**src/rtl/tick_event_timer.sv**
```systemverilog
// Synchronises a divided clock into the fast domain as a tick and runs a one-shot/periodic countdown on it.
// Build option: define TIMER_STICKY_IRQ_EN to enable the sticky irq flag (irq_clr clears it).
module tick_event_timer #(
  parameter int WIDTH       = 16,
  parameter int SYNC_STAGES = 2
) (
  input  logic             clk,
  input  logic             rst,
  input  logic             slow_clk_in,
  input  logic             start,
  input  logic             stop,
  input  logic             load,
  input  logic [WIDTH-1:0] load_value,
  input  logic             periodic,
  input  logic             irq_clr,
  output logic             tick,
  output logic [WIDTH-1:0] count,
  output logic             running,
  output logic             expired,
  output logic             irq
);

  typedef enum logic [1:0] {
    IDLE    = 2'd0,
    RUN     = 2'd1,
    PAUSED  = 2'd2,
    EXPIRED = 2'd3
  } state_t;

  localparam logic [WIDTH-1:0] ONE  = WIDTH'(1);
  localparam logic [WIDTH-1:0] ZERO = '0;

  logic [SYNC_STAGES-1:0] sync_q;
  logic                   hist_q;
  logic                   tick_q;

  state_t           state_q, state_d;
  logic [WIDTH-1:0] count_q, count_d;
  logic [WIDTH-1:0] reload_q, reload_d;
  logic             running_q, running_d;
  logic             expired_q, expired_d;

  // slow_clk_in is asynchronous data; only the last stage feeds the edge detector.
  always_ff @(posedge clk or negedge rst) begin
    if (!rst) begin
      sync_q <= '0;
      hist_q <= 1'b0;
      tick_q <= 1'b0;
    end else begin
      sync_q <= {sync_q[SYNC_STAGES-2:0], slow_clk_in};
      hist_q <= sync_q[SYNC_STAGES-1];
      tick_q <= sync_q[SYNC_STAGES-1] & ~hist_q;
    end
  end

  always_ff @(posedge clk or negedge rst) begin
    if (!rst) begin
      state_q   <= IDLE;
      count_q   <= '0;
      reload_q  <= '0;
      running_q <= 1'b0;
      expired_q <= 1'b0;
    end else begin
      state_q   <= state_d;
      count_q   <= count_d;
      reload_q  <= reload_d;
      running_q <= running_d;
      expired_q <= expired_d;
    end
  end

  always_comb begin
    state_d   = state_q;
    count_d   = count_q;
    reload_d  = reload_q;
    expired_d = 1'b0;
    case (state_q)
      RUN: begin
        if (stop) begin
          // Pausing swallows any tick arriving in the same cycle.
          state_d = PAUSED;
        end else begin
          if (load) begin
            reload_d = load_value;
          end
          if (tick_q) begin
            if (count_q > ONE) begin
              count_d = count_q - ONE;
            end else if (count_q == ONE) begin
              expired_d = 1'b1;
              if (periodic) begin
                // reload_d already reflects a coincident load.
                count_d = reload_d;
              end else begin
                count_d = ZERO;
                state_d = EXPIRED;
              end
            end
          end
        end
      end
      default: begin
        if (load) begin
          reload_d = load_value;
          count_d  = load_value;
        end else if (start) begin
          if (count_q != ZERO) begin
            state_d = RUN;
          end else if (reload_q != ZERO) begin
            count_d = reload_q;
            state_d = RUN;
          end
        end
      end
    endcase
    running_d = (state_d == RUN);
  end

`ifdef TIMER_STICKY_IRQ_EN
  logic irq_q, irq_d;

  // Set wins over a simultaneous clear.
  always_comb begin
    irq_d = expired_d | (irq_q & ~irq_clr);
  end

  always_ff @(posedge clk or negedge rst) begin
    if (!rst) begin
      irq_q <= 1'b0;
    end else begin
      irq_q <= irq_d;
    end
  end

  assign irq = irq_q;
`else
  logic unused_irq_clr;
  assign unused_irq_clr = irq_clr;
  assign irq            = 1'b0;
`endif

  assign tick    = tick_q;
  assign count   = count_q;
  assign running = running_q;
  assign expired = expired_q;

endmodule

```
**config.mk**
```make
export PLATFORM = ihp-sg13g2
export DESIGN_NAME = tick_event_timer
export DESIGN_NICKNAME = d
export VERILOG_FILES = /design/src/rtl/tick_event_timer.sv
export SDC_FILE = /design/constraint.sdc
export NUM_CORES = 1
export LEC_CHECK = 0
export ABC_AREA = 1
export ABC_CLOCK_PERIOD_IN_PS = 2230
export BUFFER_PORTS_ARGS = -buffer_cell sg13g2_buf_2
export CAP_MARGIN = 20
export CORE_MARGIN = 17
export CORE_UTILIZATION = 40
export CTS_CLUSTER_DIAMETER = 100
export DETAILED_ROUTE_END_ITERATION = 12
export SLEW_MARGIN = 20
export SYNTH_ARGS = -nofsm -noshare
export SYNTH_HDL_FRONTEND = slang
export SYNTH_SLANG_ARGS = --single-unit
```
**constraint.sdc**
```tcl
create_clock -name clk -period 2.23 [get_ports clk]
set_clock_uncertainty 0.1 [all_clocks]
set_input_delay 0.223 -clock clk [delete_from_list [all_inputs] [get_ports clk]]
set_output_delay 0.223 -clock clk [all_outputs]
set_load 0.05 [all_outputs]
```
==> impl_results.md, run 1 <==
- Area after DPL: 0.00477 mm²
- Power, Total: 2.98 mW
- Post-Syn Area: 0.00436 mm²
- IO buf count: 41
- Final ANT Viol Nets: 0
- Antenna violations before repair: 0
- WP data required: 2.25 ns
- TritonCTS buffer count: 9
- Reg2reg start: count[5]$_DFFE_PN0P_
- Area of the core: 0.0106 mm²
- Wl on Metal2: 4.57 mm
- Post-Syn Area per Cell: 13.1 µm²
- Post-DP HPWL: 6.62 mm
- Reg clk slew, reported paths: 0.05 ns
- Lkg Pwr: 368 nW
- Nets@finish: 421
- Synth-to-layout area growth: 13.1%
- H-tree depth: 3
- CTS tree: done
- Fmax: 604 MHz
- Area contributors post-synth: dfrbpq_1 45%, nand2_1 14%, nand3_1 7.3%
- Die W: 138 µm
- DR iter-0 viols: 75
- Clk sink count: 40
- Critical Path Fanout Max: 8
- Max_cap viols: 0
- Crit path max-delay cell type: buf_1
- Largest net degree at the start of global routing: 9
- # rows: 27
- CP arrival: 1.68 ns
- Netlist cell types: 25
- R2r setup slk: 0.57 ns
- Via count: 2180
- WL/cell: 20.6 µm
- Most frequent cells in the layout: 85 x nand2_1, 43 x nor2_1, 42 x buf_2
- Design area: 0.00493 mm²
- Clk buf depth: 2
- Worst skew pair latency: 0.24 ns
- Die Footprint: 0.0192 mm²
- CTS Root Cell: buf_4
- Setup CP Type: register to register
- Type of the worst min-delay path: register to register
- I/O pin count: 44
- # DRC: 0
- Global-route wire length before repair: 13.2 mm
- Seq/Total Area, Yosys: 0.449
- Die Ht: 138 µm
- Flops & latches, synth: 40
- Mapped Cells: 334
- Hold_sp: sync_q[0]$_DFF_PN0_
- Commonest non-fill, non-tap cell in the layout: nand2_1
- GR Overflow Total: 0
- Critical path depth: 12
- Element type at the critical path end: register
- Filler cells: 685
- Most used cell, CP: nand2_2
- Maximum vdd drop: 5.82 mV
- Reg2reg end: count[12]$_DFFE_PN0P_
- Critical path's largest stage delay: 0.24 ns
- Vias per inst: 5.52
- Yosys top cell by area: dfrbpq_1
- Routability cong.: 0.471
- Largest delay share family, worst path: simple AND/OR/NAND/NOR gates
- Slew Viols, Final: 0
- Max_slew headroom: 0.880
- Status: finished clean
- Yosys warns: 1
- Final Hold Fails: 0
- Final period utilization: 0.742
- RSZ-0062 raised after global routing: no
- Share of cells above drive strength 1: 0.177
- PD cells: 605 mW/mm²
- Worst r2r path cells: 12
- WL Metal4: 77 µm
- WHS Endpoint: sync_q[1]$_DFF_PN0_
- # setup viols final: 0
- Metal3 Routed Length: 3.46 mm
- Pins over their fanout limit: 0
- N_taps: 0
- Initial Util: 0.412
- Worst Setup SP: count[5]$_DFFE_PN0P_
- N_diodes: 0
- Hold path depth: 0
- Final TNS setup: 0 ns
- CP cell instances: nor2_1, nand2_1, nor2_2, nand2_2, nor2b_2, nand2_1, nand2b_2, nand2_2, nand2_2, buf_1, nand2_2, nand2_1
- Syn_nets: 358
- Final wirelength: 8.12 mm
- Sum of buffers and inverters on the critical path: 1
- Fin crit period: 1.66 ns
- Slew @ Worst Pin: 0.302 ns
- GRT Util Overall: 0.0612
- Finished Core Util: 0.466
- Number of global-route vias before repair: 2212
- Post-synth top area share: 0.449
- DRT Pass-1 Iters: 4
- Crit start category: register
repair_timing:
| item | CTS | global route |
|---|---|---|
| setup buffers | 0 | 0 |
| endpoints found under the hold margin | 1 | 1 |
| hold buffers | 1 | 1 |
| gates resized for setup | 0 | 0 |
kinds of logic (layout without fill, tap and decap cells):
logic type | Yosys count | in the layout | share of synthesized area
AOI/OAI and AO/OA | 43 | 43 | 0.0895
xor gates and xnor gates | 6 | 6 | 0.0200
buffers and inverters | 50 | 111 | 0.0766
DFF | 40 | 40 | 0.449
other | 1 | 1 | 0.00166
and+or+nand+nor | 194 | 194 | 0.363
worst max path at each step:
| stage | slack (ns) | to |
|---|---|---|
| CTS | 0.56 | count[13]$_DFFE_PN0P_ |
| detailed placement | 0.57 | count[7]$_DFFE_PN0P_ |
| global placement | 0.59 | count[6]$_DFFE_PN0P_ |
| floorplan | 0.73 | count[0]$_DFFE_PN0P_ |
| finish | 0.57 | count[12]$_DFFE_PN0P_ |
| global route | 0.43 | count[7]$_DFFE_PN0P_ |
per-layer routing:
layer / GRT usage / up-vias / share of wire
Metal5: 0 / - / 0.0012
Metal2: 0.159 / 941 / 0.56
Metal1: - / 1210 / -
Metal4: 0 / 2 / 0.0095
Metal3: 0.0938 / 27 / 0.43
registers in the layout, summed over array words and instances (netlist names):
| register | cells |
|---|---|
| count | 16 |
| reload_q | 16 |
| state_q | 2 |
| sync_q | 2 |
| expired | 1 |
| hist_q | 1 |
| running | 1 |
| tick | 1 |
final cells by class:
cell class	count	area, µm²	share of cell area
flip-flops and latches	40	1960	0.397
clock buffers	9	131	0.0265
repair buffers	69	595	0.121
multi-input cells	243	2060	0.418
inverters	33	180	0.0364
tie cells	1	7.26	0.00147
per-stage QoR:
step,instances,hold WS (ns),setup WS (ns)
6_report,395,0.0995,0.575
5_1_grt,395,0.105,0.429
4_1_cts,394,0.0156,0.560
3_5_place_dp,384,0.0885,0.573
3_3_place_gp,384,0.0845,0.594
2_1_floorplan,334,0.0836,0.735
power by group:
| part | switching (mW) | internal (mW) |
|---|---|---|
| clock network | 0.161 | 0.148 |
| logic | 0.800 | 0.400 |
| registers | 0.128 | 1.35 |
| total | 1.09 | 1.90 |
cells in the mapped netlist:
cell       n
buf_2      4
tielo      1
nand2_1   85
inv_1     33
nand2b_2   1
nor2_1    43
nand2b_1   2
nand3_1   35
nor4_1     1
xor2_1     2
dfrbpq_1  40
o21ai_1   24
a21oi_1   19
and2_1     1
nand3b_1   3
nand2_2   14
nor2b_1    3
nor2b_2    1
buf_1     11
nor3_1     1
nor2_2     3
xnor2_1    4
buf_4      1
buf_8      1
nand4_1    1
Power figures use the tool's default switching activity.
==> run 2, diff against run 1 <==
- ABC_CLOCK_PERIOD_IN_PS: 2230 -> 1700
- clock period: 2.23 -> 1.7 ns (I/O delays scaled with it)
==> impl_results.md, run 2 (synthesized netlist as in run 1, its figures left out) <==
- Die Ht: 138 µm (unchanged)
- Post-DP HPWL: 6.72 mm (+1.4%)
- GRT Metal3 Usage: 0.0935 (-0.000365)
- Reg2reg start: count[8]$_DFFE_PN0P_
- Slew @ Worst Pin: 0.291 ns (-0.0106 ns)
- Max_cap viols: 0 (unchanged)
- Lkg Pwr: 368 nW (about the same)
- Setup Buffers After CTS: 0 (unchanged)
- Maximum vdd drop: 8.26 mV (+42%)
- Nets@finish: 427 (+1.4%)
- Fin crit period: 1.48 ns (-0.179 ns)
- Finished Core Util: 0.472 (+0.00583)
- Die W: 138 µm (unchanged)
- Fmax: 677 MHz (+12%)
- Vias per inst: 5.39 (-2.4%)
- Power, Total: 3.95 mW (+32%)
- # rows: 27 (unchanged)
- Element type at the critical path end: register
- Register area: 0.00196 mm² (unchanged)
- Multi-input logic area: 0.00206 mm² (unchanged)
- # DRC: 0 (unchanged)
- Clk buf depth: 2 (unchanged)
- Area after DPL: 0.00483 mm² (+1.3%)
- WP data required: 1.71 ns (-0.54 ns)
- Crit start category: register
- Slew Viols, Final: 0 (unchanged)
- IO buf count: 41 (unchanged)
- Share of cells above drive strength 1: 0.180 (+0.00234)
- Metal4 Resource Use GR: 0.00146 (+0.00146)
- Final TNS setup: 0 ns (unchanged)
- I/O pin count: 44 (unchanged)
- Routability cong.: 0.471 (about the same)
- PD cells: 790 mW/mm² (+31%)
- Synth-to-layout area growth: 14.5%
- Die Footprint: 0.0192 mm² (unchanged)
- Global-route wire length before repair: 13.4 mm (+2.2%)
- DR iter-0 viols: 78 (+4.0%)
- Final period utilization: 0.869 (+0.126)
- CTS tree: done
- Type of the worst min-delay path: input pin to asynchronous set/reset pin
- GR Overflow Total: 0 (unchanged)
- R2r setup slk: 0.22 ns (-0.35 ns)
- Max_slew headroom: 0.884 (+0.00425)
- Worst r2r path cells: 9 (-3)
- Status: finished clean
- Final ANT Viol Nets: 0 (unchanged)
- CTS Root Cell: buf_4
- Initial Util: 0.412 (unchanged)
- GRT Util Overall: 0.0613 (+0.000105)
- N_taps: 0 (unchanged)
- Final wirelength: 8.15 mm (+0.31%)
- Reg clk slew, reported paths: 0.04 ns (about the same)
- Area of the core: 0.0106 mm² (unchanged)
- Design area: 0.00499 mm² (+1.3%)
- TritonCTS buffer count: 9 (unchanged)
- Commonest non-fill, non-tap cell in the layout: nand2_1
- Worst skew pair latency: 0.23 ns (about the same)
- Filler cells: 665 (-2.9%)
- Setup CP Type: register to register
- Metal2 GRT Util: 0.159 (-0.000486)
- Most used routing layer: Metal2
- RSZ-0062 raised after global routing: no
- Pins over their fanout limit: 0 (unchanged)
- Reg2reg end: count[11]$_DFFE_PN0P_
- Clk sink count: 40 (unchanged)
- Via count: 2160 (-0.92%)
- N_diodes: 0 (unchanged)
- H-tree depth: 3 (unchanged)
- Largest net degree at the start of global routing: 9 (unchanged)
- Antenna violations before repair: 0 (unchanged)
- CP arrival: 1.49 ns (-0.19 ns)
- WL/cell: 20.3 µm (-1.2%)
- DRT Pass-1 Iters: 4 (unchanged)
- Most frequent cells in the layout: 85 x nand2_1, 43 x nor2_1, 43 x buf_2
- Number of global-route vias before repair: 2302 (+4.1%)
- Critical Path Fanout Max: 8 (unchanged)
- # setup viols final: 0 (unchanged)
- Final Hold Fails: 0 (unchanged)
==> run 2: cell types whose count changed in the layout (fill, tap and decap cells not counted), sizes merged <==
cell,change
buf,+6
==> run 2: per-layer routing <==
layer   wire [µm]  share of wire
Metal5         24         0.0029
Metal4        137          0.017
Metal3       3390           0.42
Metal2       4590           0.56
==> run 2: worst max-delay path, stage by stage (launching register included) <==
cell	delay [ns]
dfrbpq_1	0.22
nor2_1	0.15
nand2_1	0.10
inv_1	0.08
nand3_1	0.17
nand4_1	0.14
nand2_2	0.18
buf_8	0.14
nand2_2	0.04
nand2_1	0.04
==> run 2: power by group <==
part	internal, mW	switching (mW)	total (mW)
combinational	0.553	1.06	1.62
sequential	1.77	0.163	1.93
clock	0.194	0.205	0.399
==> run 2: worst max path at each step <==
stage / startpoint / end / slack (ns)
2_1_floorplan: count[1]$_DFFE_PN0P_ / count[0]$_DFFE_PN0P_ / 0.20
3_5_place_dp: count[8]$_DFFE_PN0P_ / count[4]$_DFFE_PN0P_ / 0.21
5_1_grt: count[8]$_DFFE_PN0P_ / count[4]$_DFFE_PN0P_ / 0.05
3_3_place_gp: count[1]$_DFFE_PN0P_ / count[10]$_DFFE_PN0P_ / 0.24
4_1_cts: count[8]$_DFFE_PN0P_ / count[4]$_DFFE_PN0P_ / 0.20
6_report: count[8]$_DFFE_PN0P_ / count[11]$_DFFE_PN0P_ / 0.22
==> run 2: area by class of cell <==
| class | count | area share |
|---|---|---|
| multi-input cells | 243 | 0.412 |
| flip-flops and latches | 40 | 0.392 |
| repair buffers | 75 | 0.132 |
| inverters | 33 | 0.0360 |
| clock buffers | 9 | 0.0262 |
| tie cells | 1 | 0.00145 |
==> run 2: through the flow <==
stage / worst slack (ns) / cells / hold slack, ns
after floorplan: 0.205 / 334 / 0.0836
after global placement: 0.244 / 390 / 0.0844
after detailed placement: 0.212 / 390 / 0.0866
after CTS: 0.201 / 401 / 0.0578
after global routing: 0.0504 / 401 / 0.0488
final: 0.223 / 401 / 0.0618
==> run 2: timing repair <==
action                    in CTS  in global routing
hold endpoints to repair       2                  0
hold buffers                   2                  0
resized for setup              0                  0
==> run 3, diff against run 2 <==
- CORE_UTILIZATION: 40 -> 35
==> impl_results.md, run 3 (synthesized netlist as in run 1, its figures left out) <==
- Status: finished clean
- Pre-CTS setup slack: 0.151 ns (-0.0610 ns)
- Post-DP HPWL: 6.73 mm (+0.14%)
- Commonest non-fill, non-tap cell in the layout: nand2_1
- IO buf count: 41 (unchanged)
- CP cell instances: nor2_1, nand2_1, nor2_1, nand3_1, nand3_1, buf_1, nand3_1, nand2_1, nand2_2, nand2_1
- Reg2reg end: count[7]$_DFFE_PN0P_
- H-tree depth: 3 (unchanged)
- Worst r2r path cells: 10 (+1)
- PnR worst setup slack: 0.166 ns (-0.0572 ns)
- Element type at the critical path end: register
- DR iter-0 viols: 137 (+76%)
- Finished Core Util: 0.413 (-0.0590)
- Global-route wire length before repair: 13.3 mm (-0.86%)
- # setup viols final: 0 (unchanged)
- Fin Hold WS: 0.0950 ns (+0.0332 ns)
- Metal3 Routed Length: 3.50 mm (+3.3%)
- GR Overflow Total: 0 (unchanged)
- Critical path's largest stage delay: 0.22 ns (about the same)
- WL Metal4: 179 µm (+31%)
- Clk sink count: 40 (unchanged)
- Lkg Pwr: 463 nW (+26%)
- Area of the core: 0.0122 mm² (+15%)
- Power, Total: 3.94 mW (-0.25%)
- Clk buf depth: 2 (unchanged)
- Highest routing layer actually used: Metal5
- Reg clk slew, reported paths: 0.04 ns (about the same)
- # DRC: 0 (unchanged)
- Final ANT Viol Nets: 0 (unchanged)
- Initial Util: 0.359 (-0.0533)
- WP data required: 1.71 ns (about the same)
- DRT Pass-1 Iters: 4 (unchanged)
- Final Hold Fails: 0 (unchanged)
- Slew @ Worst Pin: 0.290 ns (-0.00140 ns)
- Routability cong.: 0.483 (+2.4%)
- Type of the worst min-delay path: input pin to asynchronous set/reset pin
- Maximum vdd drop: 9.22 mV (+12%)
- Slew Viols, Final: 0 (unchanged)
- Pins over their fanout limit: 0 (unchanged)
- CP arrival: 1.54 ns (+0.05 ns)
- GRT Util Overall: 0.0559 (-0.00542)
- Final period utilization: 0.902 (+0.0336)
- Share of cells above drive strength 1: 0.183 (+0.00362)
- WL/cell: 20.6 µm (+1.3%)
- N_taps: 0 (unchanged)
- CTS Root Cell: buf_4
- Final TNS setup: 0 ns (unchanged)
- Setup CP Type: register to register
- Die Ht: 146 µm (+5.2%)
- Wl on Metal2: 4.56 mm (-0.74%)
- Fin crit period: 1.53 ns (+0.0572 ns)
- Max_slew headroom: 0.884 (about the same)
- Largest net degree at the start of global routing: 9 (unchanged)
- Crit start category: register
- Worst skew pair latency: 0.23 ns (about the same)
- Max_cap viols: 0 (unchanged)
- Reg2reg start: count[8]$_DFFE_PN0P_
- Synth-to-layout area growth: 15.1%
- Vias per inst: 5.46 (+1.3%)
- Crit path max-delay cell type: dfrbpq_1
- Die Footprint: 0.0212 mm² (+11%)
- # rows: 29 (+7.4%)
- PD cells: 784 mW/mm² (-0.76%)
- RSZ-0062 raised after global routing: no
- CTS tree: done
- Die W: 146 µm (+5.2%)
- Via count: 2204 (+2.0%)
- Fmax: 652 MHz (-3.7%)
- Number of global-route vias before repair: 2259 (-1.9%)
- Final wirelength: 8.31 mm (+2.0%)
- Antenna violations before repair: 0 (unchanged)
- N_diodes: 0 (unchanged)
- Nets@finish: 430 (+0.70%)
- Most frequent cells in the layout: 85 x nand2_1, 45 x buf_2, 43 x nor2_1
- Critical Path Fanout Max: 8 (unchanged)
- PostCTS Resize Cnt: 0 (unchanged)
- TritonCTS buffer count: 9 (unchanged)
- R2r setup slk: 0.17 ns (-0.06 ns)
- I/O pin count: 44 (unchanged)
-- run 3: cell types whose count changed in the layout (fill, tap and decap cells not counted) --
cell and delta:
buf_2 +2, buf_1 +1
-- run 3: area by class of cell --
| type | count | area (µm²) |
|---|---|---|
| sequential | 40 | 1960 |
| multi-input combinational | 243 | 2060 |
| timing repair buffer | 78 | 682 |
| tie | 1 | 7.26 |
| inverter | 33 | 180 |
| fill | 799 | 7140 |
| clock buffer | 9 | 131 |
-- run 3: power breakdown --
group / total [mW] / switching [mW] / internal (mW)
combinational: 1.60 / 1.05 / 0.550
sequential: 1.94 / 0.168 / 1.77
clock: 0.396 / 0.201 / 0.194
-- run 3: how the worst max path moves through the flow --
stage | from | to | slack (ns)
after global placement | count[1]$_DFFE_PN0P_ | count[7]$_DFFE_PN0P_ | 0.18
final | count[8]$_DFFE_PN0P_ | count[7]$_DFFE_PN0P_ | 0.17
after CTS | count[8]$_DFFE_PN0P_ | count[6]$_DFFE_PN0P_ | 0.13
after global routing | count[8]$_DFFE_PN0P_ | count[6]$_DFFE_PN0P_ | 0.005
after floorplan | count[1]$_DFFE_PN0P_ | count[0]$_DFFE_PN0P_ | 0.20
after detailed placement | count[8]$_DFFE_PN0P_ | count[10]$_DFFE_PN0P_ | 0.15
-- run 3: timing repair --
| item | in CTS | in global routing |
|---|---|---|
| hold buffers | 2 | 0 |
| setup buffers | 0 | 1 |
| setup endpoints to repair | 0 | 7 |
| endpoints found under the hold margin | 2 | 0 |
-- run 3: routing by layer --
| metal | global-route usage | vias to the layer above |
|---|---|---|
| Metal1 | - | 1223 |
| Metal2 | 0.146 | 946 |
| Metal3 | 0.0850 | 28 |
| Metal4 | 0 | 7 |
| Metal5 | 0 | - |
-- run 3: metrics by stage --
stage	cells	area, µm²
after floorplan	334	4360
after global placement	392	4850
after detailed placement	392	4850
after CTS	403	5010
after global routing	404	5020
final	404	5020
-- run 3: critical path, delay by kind of cell (launching register included) --
family        cells  cell delay (ns)
flops             1             0.22
buf+inv           1             0.17
simple gates      9             0.92
